<file path="config.mk">
export PLATFORM = asap7
export DESIGN_NAME = proc_clock_pause_ctrl
export DESIGN_NICKNAME = d
export VERILOG_FILES = /design/src/rtl/proc_clock_pause_ctrl.sv
export SDC_FILE = /design/constraint.sdc
export NUM_CORES = 1
export LEC_CHECK = 0
export BUFFER_PORTS_ARGS = -buffer_cell BUFx4_ASAP7_75t_R
export CORE_MARGIN = 1
export CORE_UTILIZATION = 40
export CORNER = BC
export CTS_BUF_LIST = BUFx8_ASAP7_75t_R
export CTS_CLUSTER_DIAMETER = 5
export CTS_CLUSTER_SIZE = 24
export DETAILED_ROUTE_END_ITERATION = 8
export PLACE_DENSITY = 0.7
export SLEW_MARGIN = 20
export SYNTH_ARGS = -nofsm -noshare
export SYNTH_HDL_FRONTEND = slang
export SYNTH_SLANG_ARGS = --single-unit
</file>
<file path="constraint.sdc">
# times in ps, capacitances in fF
create_clock -name inclk0 -period 400 [get_ports inclk0]
set_input_delay 20 -clock inclk0 [delete_from_list [all_inputs] [get_ports inclk0]]
set_output_delay 20 -clock inclk0 [all_outputs]
set_load 1 [all_outputs]
</file>
<file path="src/rtl/proc_clock_pause_ctrl.sv">
// Run/halt/single-step controller for the divided processor clock (drives divider 'locked').
// Define PROC_BREAKPOINT_EN to include the PC breakpoint compare; otherwise pc/bp_* are ignored.
module proc_clock_pause_ctrl #(
  parameter bit START_HALTED    = 1'b0,
  parameter int DEBOUNCE_CYCLES = 16,
  parameter int CNT_W           = 32
) (
  input  logic             inclk0,
  input  logic             reset,
  input  logic             proc_clk,
  input  logic             run_btn,
  input  logic             halt_btn,
  input  logic             step_btn,
  input  logic [31:0]      pc,
  input  logic [31:0]      bp_addr,
  input  logic             bp_valid,
  output logic             locked,
  output logic             halted,
  output logic             bp_hit,
  output logic [CNT_W-1:0] cycle_count
);

  localparam int DB_W = (DEBOUNCE_CYCLES > 1) ? $clog2(DEBOUNCE_CYCLES) : 1;
  localparam logic [DB_W-1:0] DB_LAST = DB_W'(DEBOUNCE_CYCLES - 1);

  localparam int BTN_RUN  = 0;
  localparam int BTN_HALT = 1;
  localparam int BTN_STEP = 2;

  typedef enum logic [1:0] {
    ST_RUN    = 2'd0,
    ST_HALTED = 2'd1,
    ST_STEP   = 2'd2
  } state_t;

  localparam state_t RESET_STATE = START_HALTED ? ST_HALTED : ST_RUN;

  logic [2:0] btn_raw;
  logic [2:0] btn_req;

  assign btn_raw = {step_btn, halt_btn, run_btn};

  // Per button: synchroniser, debounce (counter restarts whenever the synced level
  // returns to the accepted level), then a one-cycle request on the accepted rising edge.
  genvar gi;
  generate
    for (gi = 0; gi < 3; gi++) begin : g_btn
      logic [1:0]      sync_q, sync_d;
      logic [DB_W-1:0] cnt_q, cnt_d;
      logic            level_q, level_d;
      logic            prev_q, prev_d;

      always_comb begin
        sync_d  = {sync_q[0], btn_raw[gi]};
        cnt_d   = '0;
        level_d = level_q;
        prev_d  = level_q;
        if (sync_q[1] != level_q) begin
          if (cnt_q == DB_LAST) begin
            level_d = sync_q[1];
          end else begin
            cnt_d = cnt_q + DB_W'(1);
          end
        end
      end

      always_ff @(posedge inclk0 or posedge reset) begin
        if (reset) begin
          sync_q  <= '0;
          cnt_q   <= '0;
          level_q <= 1'b0;
          prev_q  <= 1'b0;
        end else begin
          sync_q  <= sync_d;
          cnt_q   <= cnt_d;
          level_q <= level_d;
          prev_q  <= prev_d;
        end
      end

      assign btn_req[gi] = level_q & ~prev_q;
    end
  endgenerate

  logic run_req, halt_req, step_req;

  assign run_req  = btn_req[BTN_RUN];
  assign halt_req = btn_req[BTN_HALT];
  assign step_req = btn_req[BTN_STEP];

  logic [1:0] psync_q, psync_d;
  logic       pprev_q, pprev_d;
  logic       proc_rise;

  always_comb begin
    psync_d = {psync_q[0], proc_clk};
    pprev_d = psync_q[1];
  end

  assign proc_rise = psync_q[1] & ~pprev_q;

  logic [CNT_W-1:0] count_q, count_d;

  always_comb begin
    count_d = count_q;
    if (proc_rise) begin
      count_d = count_q + CNT_W'(1);
    end
  end

  // PC only changes on proc_clk rises, so it is settled by the time proc_rise is seen.
  logic bp_match;
`ifdef PROC_BREAKPOINT_EN
  assign bp_match = bp_valid && (pc == bp_addr);
`else
  logic unused_bp_inputs;
  assign unused_bp_inputs = ^{pc, bp_addr, bp_valid};
  assign bp_match         = 1'b0;
`endif

  state_t state_q, state_d;
  logic   bp_hit_q, bp_hit_d;
  logic   locked_q, locked_d;
  logic   halted_q, halted_d;

  always_comb begin
    state_d  = state_q;
    bp_hit_d = bp_hit_q;
    case (state_q)
      ST_RUN: begin
        if (halt_req) begin
          state_d = ST_HALTED;
        end else if (proc_rise && bp_match) begin
          state_d  = ST_HALTED;
          bp_hit_d = 1'b1;
        end
      end
      ST_HALTED: begin
        if (!halt_req) begin
          if (run_req) begin
            state_d  = ST_RUN;
            bp_hit_d = 1'b0;
          end else if (step_req) begin
            state_d  = ST_STEP;
            bp_hit_d = 1'b0;
          end
        end
      end
      ST_STEP: begin
        if (halt_req) begin
          state_d = ST_HALTED;
        end else if (run_req) begin
          state_d = ST_RUN;
        end else if (proc_rise) begin
          state_d = ST_HALTED;
        end
      end
      default: begin
        state_d = RESET_STATE;
      end
    endcase
    locked_d = (state_d == ST_HALTED);
    halted_d = (state_d == ST_HALTED);
  end

  always_ff @(posedge inclk0 or posedge reset) begin
    if (reset) begin
      psync_q  <= '0;
      pprev_q  <= 1'b0;
      count_q  <= '0;
      state_q  <= RESET_STATE;
      bp_hit_q <= 1'b0;
      locked_q <= START_HALTED;
      halted_q <= START_HALTED;
    end else begin
      psync_q  <= psync_d;
      pprev_q  <= pprev_d;
      count_q  <= count_d;
      state_q  <= state_d;
      bp_hit_q <= bp_hit_d;
      locked_q <= locked_d;
      halted_q <= halted_d;
    end
  end

  assign locked      = locked_q;
  assign halted      = halted_q;
  assign bp_hit      = bp_hit_q;
  assign cycle_count = count_q;

endmodule

</file>
==> flow_metrics.py, run 1 <==
metrics = {
    "floorplan": {
        "core_area_sq_um": 96.6,
        "start_util": 0.414,
        "die_x_um": 12.0,
        "fp.dieH_um": 12.0,
        "die_area_sq_um": 144,
        "io_pins": 106,
        "placementRows": 36,
    },
    "cts": {
        "cts.path.max_buffers": 2,
        "cts_buffers": 9,
        "cts_tree": "done",
        "clkSlewWorstSetupHoldPaths_ps": 12,
        "cts.sink_count": 61,
        "htree_levels": 3,
        "post-cts-setup-buffers": 0,
        "clock_latency_ps": 41,
        "root_buffer": "BUFx8",
        "post_cts_resized": 0,
        "cts_hold_buf": 8,
    },
    "detailed_routing": {
        "drt_pre_antenna_iters": 4,
        "dr.max_layer_used": "M5",
        "m2_length_um": 234,
        "antenna_left": 0,
        "drc_errors": 0,
        "routed_wl_um": 632,
        "drt_iter0_markers": 90,
        "dr_wl_m4_um": 51,
        "post_drt_wl_per_cell_um": 1.47,
        "dr_wl_m3_um": 327,
        "vias": 2427,
        "vias_per_cell": 5.64,
    },
    "power": {
        "power_mw": 0.485,
        "p_leak_nw": 24.6,
        "power_density_mw_per_mm2": 9490,
        "vdd_ir_drop_max_mv": 3.57,
    },
    "worst_setup_path": {
        "end_kind": "register",
        "startpoint_type": "register",
        "crit_chain": "OR4x1, OR3x1, OR5x1, OR3x1, XNOR2x1",
        "r2r_cells": 5,
        "slowest_delay_ps": 55,
        "cp_slowest_cell": "DFFASRHQNx1",
        "r2r_setup_slack_ps": 169,
        "critPathLaunch": "cycle_count[3]",
        "crit_path_frequent_cell": "OR3x1",
        "crit_family": "simple AND/OR/NAND/NOR gates",
        "criticalPathCategory": "reg -> reg",
        "worstPathRequired_ps": 426,
        "crit_fanout": 6,
        "regToRegStartpoint": "cycle_count[3]",
        "cp.arrival_ps": 257,
        "path_depth": 5,
        "critical_path_buf_inv_count": 0,
    },
    "grt": {
        "grt_pass1_vias": 2435,
        "grt_pass1_wl_um": 1060,
        "gr-total-overflow": 0,
        "grt_util_all_layers": 0.0557,
        "grt_max_degree": 62,
    },
    "cells_and_area": {
        "mostFrequentLayoutCells": "DFFASRHQNx1 (61), TIEHIx1 (61), INVx1 (47)",
        "drive_gt1_frac": 0.324,
        "fill_cells": 509,
        "finalNonFillerCells": 430,
        "antennaDiodeCount": 0,
        "post-route-util": 0.530,
        "fin_nets": 424,
        "regArea_sq_um": 23.1,
        "multi_input_area_sq_um": 14.3,
        "syn2layout_area_growth_pct": 27.8,
    },
    "timing": {
        "worst_pin_slew_ps": 222,
        "relSlewSlack": 0.308,
        "finalCritPeriodShare": 0.578,
        "post-route-min-period_ps": 231,
        "max_freq_ghz": 4.33,
        "drv_slew": 0,
        "rsz0062_at_grt": "no",
        "final.setup.worst_slack_ps": 169,
        "clock_skew_ps": 2.67,
        "setup-tns-final_ps": 0,
        "hold_violations": 0,
        "finalSetupViolations": 0,
    },
    "synthesis": {
        "ys_seq_area_frac": 0.578,
        "ys_seq_elements": 61,
        "avgSynthCellArea_sq_um": 0.167,
        "syn_area_sq_um": 40.0,
        "yosysUniqueCellTypes": 23,
        "ys_warn_count": 1,
        "synth_cells": 240,
    },
    "job": {
        "drv_cap": 0,
    },
    "worst_hold_path": {
        "worstHoldPathCells": 3,
        "hp-class": "in -> reg",
        "hp-start": "step_btn",
    },
    "placed_design": {
        "port_buffers": 39,
        "pre_cts_slack_ps": 172,
        "gp_congestion": 0.530,
        "dp_hpwl_um": 460,
        "placedCellCount": 406,
    },
    "run_status": {
        "status": "complete, no violations",
    },
}
==> path summary, 6_finish.rpt <==
path | endpoint
min | g_btn[2].sync_q[0]
min reg2reg | psync_q[1]
max reg2reg | cycle_count[20]
max | cycle_count[20]
min in group asynchronous | g_btn[2].sync_q[1]
max in group asynchronous | cycle_count[7]
==> metrics by stage <==
stage / instance area (sq um) / hold slack [ps]
final: 51.1 / 8.10
after global routing: 51.1 / 6.80
after CTS: 51.1 / 8.43
after detailed placement: 48.3 / 26.3
after global placement: 48.3 / 26.3
after floorplan: 42.6 / 10.0
==> cell families (layout without fill, tap and decap cells) <==
kind of cell / after synthesis / count (layout) / synth area share
AND/OR/NAND/NOR: 76 / 76 / 0.175
XOR/XNOR: 36 / 36 / 0.146
flip-flops: 61 / 61 / 0.578
AO/OA/AOI/OAI: 13 / 13 / 0.0372
other: 2 / 62 / 0.00219
buffers and inverters: 52 / 110 / 0.0616
==> synthesized netlist by cell type (all sizes together) <==
cell | number | area share
XOR2 | 6 | 0.024
AO22 | 1 | 0.0033
OA211 | 2 | 0.0058
OAI21 | 5 | 0.015
AO32 | 2 | 0.0058
INV | 47 | 0.051
OR4 | 13 | 0.033
OR3 | 18 | 0.039
NAND2 | 9 | 0.020
AND2 | 9 | 0.020
DFFASRHQN | 61 | 0.58
BUF | 5 | 0.010
OA21 | 3 | 0.0077
XNOR2 | 30 | 0.12
AND4 | 1 | 0.0026
TIEHI | 1 | 0.0011
TIELO | 1 | 0.0011
NOR2 | 5 | 0.011
OR2 | 9 | 0.020
OR5 | 5 | 0.015
AND3 | 7 | 0.015
==> registers in the layout, summed over array words and instances, names as in the netlist <==
name           flops
cycle_count       32
g_btn.cnt_q       12
g_btn.sync_q       6
g_btn.level_q      3
g_btn.prev_q       3
psync_q            2
halted             1
pprev_q            1
state_q            1
==> report_power, final <==
group / switching, mW / internal [mW]
combinational: 0.0315 / 0.0471
clock: 0.0886 / 0.128
sequential: 0.0203 / 0.170
total: 0.140 / 0.345
==> tightest hold or removal path, cell delays in order <==
cell and delay, ps:
BUFx2 10, BUFx4 17, BUFx2 13
==> per-layer routing <==
| metal | GRT usage | up-vias |
|---|---|---|
| M7 | 0 | - |
| M6 | 0 | 0 |
| M5 | 0.0174 | 0 |
| M4 | 0.0291 | 29 |
| M3 | 0.117 | 114 |
| M2 | 0.109 | 1372 |
| M1 | - | 912 |
==> final cells by class <==
cell class              instances  share of cell area
inverters                      47              0.0405
repair buffers                 47              0.0892
well taps                      72              0.0410
flip-flops and latches         61               0.452
clock buffers                  11              0.0376
clock inverters                 5             0.00599
multi-input cells             125               0.281
tie cells                      62              0.0530
Note: power is estimated with default switching activity, not from simulation.
==> run 2, diff against run 1 <==
- ABC_AREA: default -> 1
- PLACE_DENSITY: 0.7 -> 0.71
- clock period: 400 -> 200 ps (I/O delays scaled with it)
==> run 2 against run 1 <==
Compared with the run above: sequential cell count unchanged; critical path depth increased by 1; global-route usage is 0.68 points higher; final cell count increased by 27%; register-to-register slack worse by 150 ps; routed wire length grew 25%; synthesized area grew 23%; sequential power up 99%; die area grew 19%; power is 120% higher; first-iteration DRC count down 30%; critical path type unchanged; critical endpoint is now cycle_count[28]; largest cell class unchanged.
==> flow_metrics.py, run 2 <==
metrics = {
    "synthesis": {
        "synth_area_leaders": "DFFASRHQNx1 (47%), NOR2x1 (11%), NAND2x1 (6.9%), INVx1 (5.3%), XOR2x2 (5.2%)",
        "syn_area_sq_um": 49.1,
        "yosysMostFrequentCell": "DFFASRHQNx1",
        "yosysUniqueCellTypes": 27,
        "ys_warn_count": 1,
        "synth.top_cells.by_count": "DFFASRHQNx1 (61), INVx1 (60), NOR2x1 (60), NAND2x1 (39), XOR2x2 (16)",
        "yosys_most_used_dff": "DFFASRHQNx1",
        "synth.top_cell.area_share": 0.470,
        "synth_largest_area_cell": "DFFASRHQNx1",
        "avgSynthCellArea_sq_um": 0.146,
        "ys_seq_elements": 61,
        "ys_seq_area_frac": 0.470,
        "async_flop_share": 1.00,
        "synth_cells": 336,
    },
    "worst_setup_path": {
        "end_kind": "register",
        "crit_fanout": 7,
        "cp.arrival_ps": 211,
        "worstPathRequired_ps": 226,
        "criticalPathCategory": "reg -> reg",
        "rr_endpoint": "cycle_count[28]",
        "cp_slowest_cell": "DFFASRHQNx1",
        "startpoint_type": "register",
        "crit_chain": "NOR2x2, NAND2x2, NOR2x2, NAND2x2, NOR2x1, XOR2x2",
        "r2r_setup_slack_ps": 15,
        "regToRegStartpoint": "cycle_count[3]",
        "slowest_delay_ps": 52,
        "r2r_cells": 6,
    },
    "floorplan": {
        "io_pins": 106,
        "die_x_um": 13.1,
        "core_area_sq_um": 119,
        "start_util": 0.413,
        "placementRows": 40,
        "die_area_sq_um": 171,
        "fp.dieH_um": 13.1,
    },
    "detailed_routing": {
        "drc_errors": 0,
        "antenna_left": 0,
        "routed_wl_um": 787,
        "vias": 2945,
        "post_drt_wl_per_cell_um": 1.44,
        "drt_pre_antenna_iters": 3,
        "vias_per_cell": 5.40,
        "drt_iter0_markers": 63,
    },
    "power": {
        "swShare": 0.316,
        "clock_power_share": 0.425,
        "p_int_mw": 0.730,
        "p_leak_nw": 28.6,
        "power_density_mw_per_mm2": 17300,
        "power_frac_seq": 0.355,
        "vdd_ir_drop_max_mv": 6.20,
        "p_comb_frac": 0.220,
        "switchingPower_mw": 0.337,
    },
    "cells_and_area": {
        "syn2layout_area_growth_pct": 25.2,
        "design_area_sq_um": 61.5,
        "largest_register_ffs": 32,
        "fin_nets": 531,
        "drive_gt1_frac": 0.280,
        "mostFrequentLayoutCells": "DFFASRHQNx1 (61), TIEHIx1 (61), NOR2x1 (60), INVx1 (60)",
        "antennaDiodeCount": 0,
        "post-route-util": 0.517,
        "fill_cells": 629,
    },
    "job": {
        "drv_cap": 0,
    },
    "grt": {
        "grt_pass1_vias": 2947,
        "m2_usage": 0.137,
        "grt_max_degree": 49,
        "gr-total-overflow": 0,
        "grt_pass1_wl_um": 1340,
        "grt-busiest-layer": "M2",
        "grt_util_all_layers": 0.0625,
        "m4_usage": 0.0216,
        "use_m3": 0.121,
    },
    "placed_design": {
        "place_area_sq_um": 58.1,
        "dp_hpwl_um": 619,
        "gp_congestion": 0.531,
        "port_buffers": 39,
        "pre_cts_slack_ps": 18.7,
    },
    "timing": {
        "rsz0062_at_grt": "no",
        "relSlewSlack": 0.738,
        "setup-tns-final_ps": 0,
        "final.setup.worst_slack_ps": 14.6,
        "post-route-min-period_ps": 185,
        "max_freq_ghz": 5.39,
        "finalCritPeriodShare": 0.927,
        "hold_violations": 0,
        "finalSetupViolations": 0,
        "clock_skew_ps": 2.20,
        "drv_slew": 0,
        "worst_pin_slew_ps": 83.9,
    },
    "run_status": {
        "status": "complete, no violations",
    },
    "cts": {
        "clock_latency_ps": 40,
        "cts_buffers": 9,
        "cts.path.max_buffers": 2,
        "root_buffer": "BUFx8",
        "clkSlewWorstSetupHoldPaths_ps": 11,
        "cts_tree": "done",
        "cts.sink_count": 61,
        "post_cts_resized": 0,
        "htree_levels": 3,
    },
    "worst_hold_path": {
        "hp-class": "in -> async",
    },
}
run 2: cell types whose count changed in the layout (fill, tap and decap cells not counted), sizes merged, moves of 7 or more:
cell   delta
NAND2    +34
NAND3    +14
BUF      +10
AOI21     +8
AO21      +7
OR2       -9
NOR2     +64
XNOR2    -27
OR4      -13
XOR2     +16
INV      +21
OR3      -18
run 2: critical path, delay by kind of cell (launching register included):
| family | cells | cell delay (ps) |
|---|---|---|
| simple gates | 5 | 91 |
| flops | 1 | 52 |
| xor+xnor | 1 | 24 |
run 2: per-layer routing:
| layer | vias to the layer above | part of all wire | wire (um) |
|---|---|---|---|
| M7 | - | 0 | 0 |
| M6 | 0 | 0 | 0 |
| M5 | 0 | 0.039 | 31 |
| M4 | 32 | 0.075 | 59 |
| M3 | 119 | 0.49 | 385 |
| M2 | 1625 | 0.39 | 310 |
| M1 | 1169 | - | - |
run 2: repair_timing:
| action | CTS | global route |
|---|---|---|
| setup buffers | 0 | 0 |
| endpoints found under the setup margin | 0 | 0 |
| endpoints found under the hold margin | 17 | 0 |
| hold buffers | 14 | 0 |
run 2: cells by family (layout without fill, tap and decap cells):
logic type      after synthesis  in the layout  share of synthesized area
compound gates               23             23                     0.0498
xor+xnor                     25             25                     0.0834
buf+inv                      72            141                     0.0706
flops                        61             61                      0.470
other cells                   2             62                    0.00178
simple gates                153            153                      0.324
run 2: worst max path at each step:
stage / from / slack, ps / endpoint
finish: cycle_count[3] / 15 / cycle_count[28]
global route: pprev_q / 10 / cycle_count[31]
CTS: pprev_q / 17 / cycle_count[31]
detailed placement: pprev_q / 19 / cycle_count[31]
global placement: cycle_count[3] / 19 / cycle_count[28]
floorplan: cycle_count[2] / 26 / cycle_count[28]
run 2: stage by stage:
stage               hold WS, ps  cells  power (mW)
floorplan                0.0282    396       0.541
global placement           16.2    515       0.612
detailed placement         16.3    515       0.616
CTS                        7.94    545        1.08
global route               8.03    545        1.10
finish                     8.29    545        1.07
run 2: area by class of cell:
cell class / instances / area, sq um / share of cell area
Timing Repair Buffer: 56 / 5.32 / 0.0865
Tie cell: 62 / 2.71 / 0.0441
Clock inverter: 4 / 0.262 / 0.00427
Multi-Input combinational cell: 201 / 22.5 / 0.365
Inverter: 69 / 3.19 / 0.0519
Clock buffer: 12 / 2.10 / 0.0341
Tap cell: 80 / 2.33 / 0.0379
Sequential cell: 61 / 23.1 / 0.376
run 2: power groups by stage:
stage	clock [mW]	combinational, mW	sequential (mW)
2_1_floorplan	0	0.153	0.388
3_3_place_gp	0	0.228	0.385
3_5_place_dp	0	0.231	0.385
4_1_cts	0.462	0.237	0.379
5_1_grt	0.474	0.247	0.382
6_report	0.454	0.234	0.379
==> run 3, diff against run 2 <==
- REMOVE_ABC_BUFFERS: default -> 1
==> run 3 against run 2 <==
Compared with the run above: design area down 0.14%; sequential power about the same; sequential share of layout area up 0.054 points; sequential cell count unchanged; hold slack worse by 7.6 ps; setup slack about the same; clock power down 6.2%; clock skew up 0.052 ps; first-iteration DRC count up 3.2%; via count up 0.85%; global-route usage down 0.15 points; maximum frequency about the same; critical endpoint unchanged; largest cell class unchanged; largest power group unchanged.
==> flow_metrics.py, run 3 (same netlist as run 2, synthesis figures left out) <==
metrics = {
    "grt": {
        "gr-total-overflow": 0,
        "grt_pass1_vias": 2908,
        "grt_util_all_layers": 0.0609,
        "grt_max_degree": 39,
        "grt_pass1_wl_um": 1310,
    },
    "timing": {
        "worst_pin_slew_ps": 80.7,
        "clock_skew_ps": 2.26,
        "relSlewSlack": 0.748,
        "rsz0062_at_grt": "no",
        "max_freq_ghz": 5.40,
        "post-route-min-period_ps": 185,
        "finalSetupViolations": 0,
        "finalCritPeriodShare": 0.927,
        "setup-tns-final_ps": 0,
        "drv_slew": 0,
        "hold_violations": 0,
        "final.setup.worst_slack_ps": 14.7,
    },
    "power": {
        "swShare": 0.349,
        "power_mw": 1.04,
        "power_frac_seq": 0.365,
        "p_comb_frac": 0.225,
        "p_int_mw": 0.676,
        "switchingPower_mw": 0.362,
        "vdd_ir_drop_max_mv": 5.59,
        "power_density_mw_per_mm2": 16900,
        "clock_power_share": 0.410,
        "p_leak_nw": 28.6,
    },
    "cts": {
        "cts_tree": "done",
        "clkSlewWorstSetupHoldPaths_ps": 13,
        "clock_latency_ps": 40,
        "cts.sink_count": 61,
        "post_cts_resized": 0,
        "cts_hold_buf": 13,
        "root_buffer": "BUFx8",
        "cts.path.max_buffers": 2,
        "htree_levels": 3,
        "post-cts-setup-buffers": 0,
        "cts_buffers": 9,
    },
    "run_status": {
        "status": "complete, no violations",
    },
    "detailed_routing": {
        "vias_per_cell": 5.44,
        "vias": 2970,
        "routed_wl_um": 781,
        "drt_pre_antenna_iters": 3,
        "post_drt_wl_per_cell_um": 1.43,
        "antenna_left": 0,
        "drt_iter0_markers": 65,
        "drc_errors": 0,
    },
    "cells_and_area": {
        "mostFrequentLayoutCells": "DFFASRHQNx1 (61), TIEHIx1 (61), NOR2x1 (60)",
        "fin_nets": 532,
        "largest_register_ffs": 32,
        "antennaDiodeCount": 0,
        "finalNonFillerCells": 546,
        "drive_gt1_frac": 0.283,
        "syn2layout_area_growth_pct": 25.0,
    },
    "worst_setup_path": {
        "startpoint_type": "register",
        "worstPathRequired_ps": 227,
        "crit_fanout": 7,
        "cp.arrival_ps": 212,
        "criticalPathCategory": "reg -> reg",
        "end_kind": "register",
    },
    "floorplan": {
        "die_area_sq_um": 171,
        "die_x_um": 13.1,
        "fp.dieH_um": 13.1,
        "core_area_sq_um": 119,
        "start_util": 0.413,
        "placementRows": 40,
        "io_pins": 106,
    },
    "placed_design": {
        "gp_congestion": 0.536,
        "port_buffers": 39,
        "pre_cts_slack_ps": 16.8,
        "placedCellCount": 517,
        "dp_hpwl_um": 608,
    },
    "worst_hold_path": {
        "hp-class": "in -> async",
    },
    "job": {
        "drv_cap": 0,
    },
}
==> run 3: cell count changes in the layout (fill, tap and decap cells not counted) <==
| cell | delta |
|---|---|
| BUFx3 | +2 |
| BUFx8 | -3 |
| INVx1 | -1 |
| INVx4 | +2 |
| BUFx2 | -1 |
| INVx5 | +2 |
==> run 3: power groups by stage <==
stage          clock, mW  combinational, mW  sequential (mW)
6_report           0.426              0.234            0.379
4_1_cts            0.430              0.236            0.379
2_1_floorplan          0              0.153            0.388
5_1_grt            0.446              0.247            0.381
3_3_place_gp           0              0.228            0.385
3_5_place_dp           0              0.230            0.386
==> run 3: critical path: stages, from the launching register on <==
cell         delay (ps)
DFFASRHQNx1          52
NOR2x2               17
NAND2x2              22
NOR2x2               25
NAND2x2              16
NOR2x1               12
XOR2x2               24
==> run 3: cell type report <==
class                   count  area (sq um)
inverters                  69          3.19
well taps                  80          2.33
clock inverters             7         0.598
clock buffers               9          1.57
multi-input cells         201          22.5
fillers                   624          57.5
tie cells                  62          2.71
repair buffers             57          5.42
flip-flops and latches     61          23.1
==> run 3: layer usage <==
metal	GRT usage	up-vias	wire length, um
M1	-	1176	-
M2	0.138	1656	321
M3	0.118	106	375
M4	0.0197	32	51
M5	0.0259	0	32
M6	0	0	0
M7	0	-	0
==> run 3: worst paths after layout <==
path                                    start                  to  slack, ps  depth (start not counted)
max                            cycle_count[3]     cycle_count[28]         15                          6
min                                     reset     cycle_count[27]        0.7                          3
max reg2reg                    cycle_count[3]     cycle_count[28]         15                          6
min reg2reg                g_btn[2].sync_q[0]  g_btn[2].sync_q[1]         30                          1
max in group asynchronous               reset          psync_q[1]        133                          4
min in group inclk0                   run_btn  g_btn[0].sync_q[0]          9                          4
==> run 3: stage by stage <==
stage          area (sq um)   util  hold WS, ps
2_1_floorplan          51.5      -       0.0282
3_3_place_gp           58.3  0.490         16.3
3_5_place_dp           58.3  0.490         16.3
4_1_cts                61.4  0.516         2.53
5_1_grt                61.4  0.516         3.41
6_report               61.4  0.516        0.655
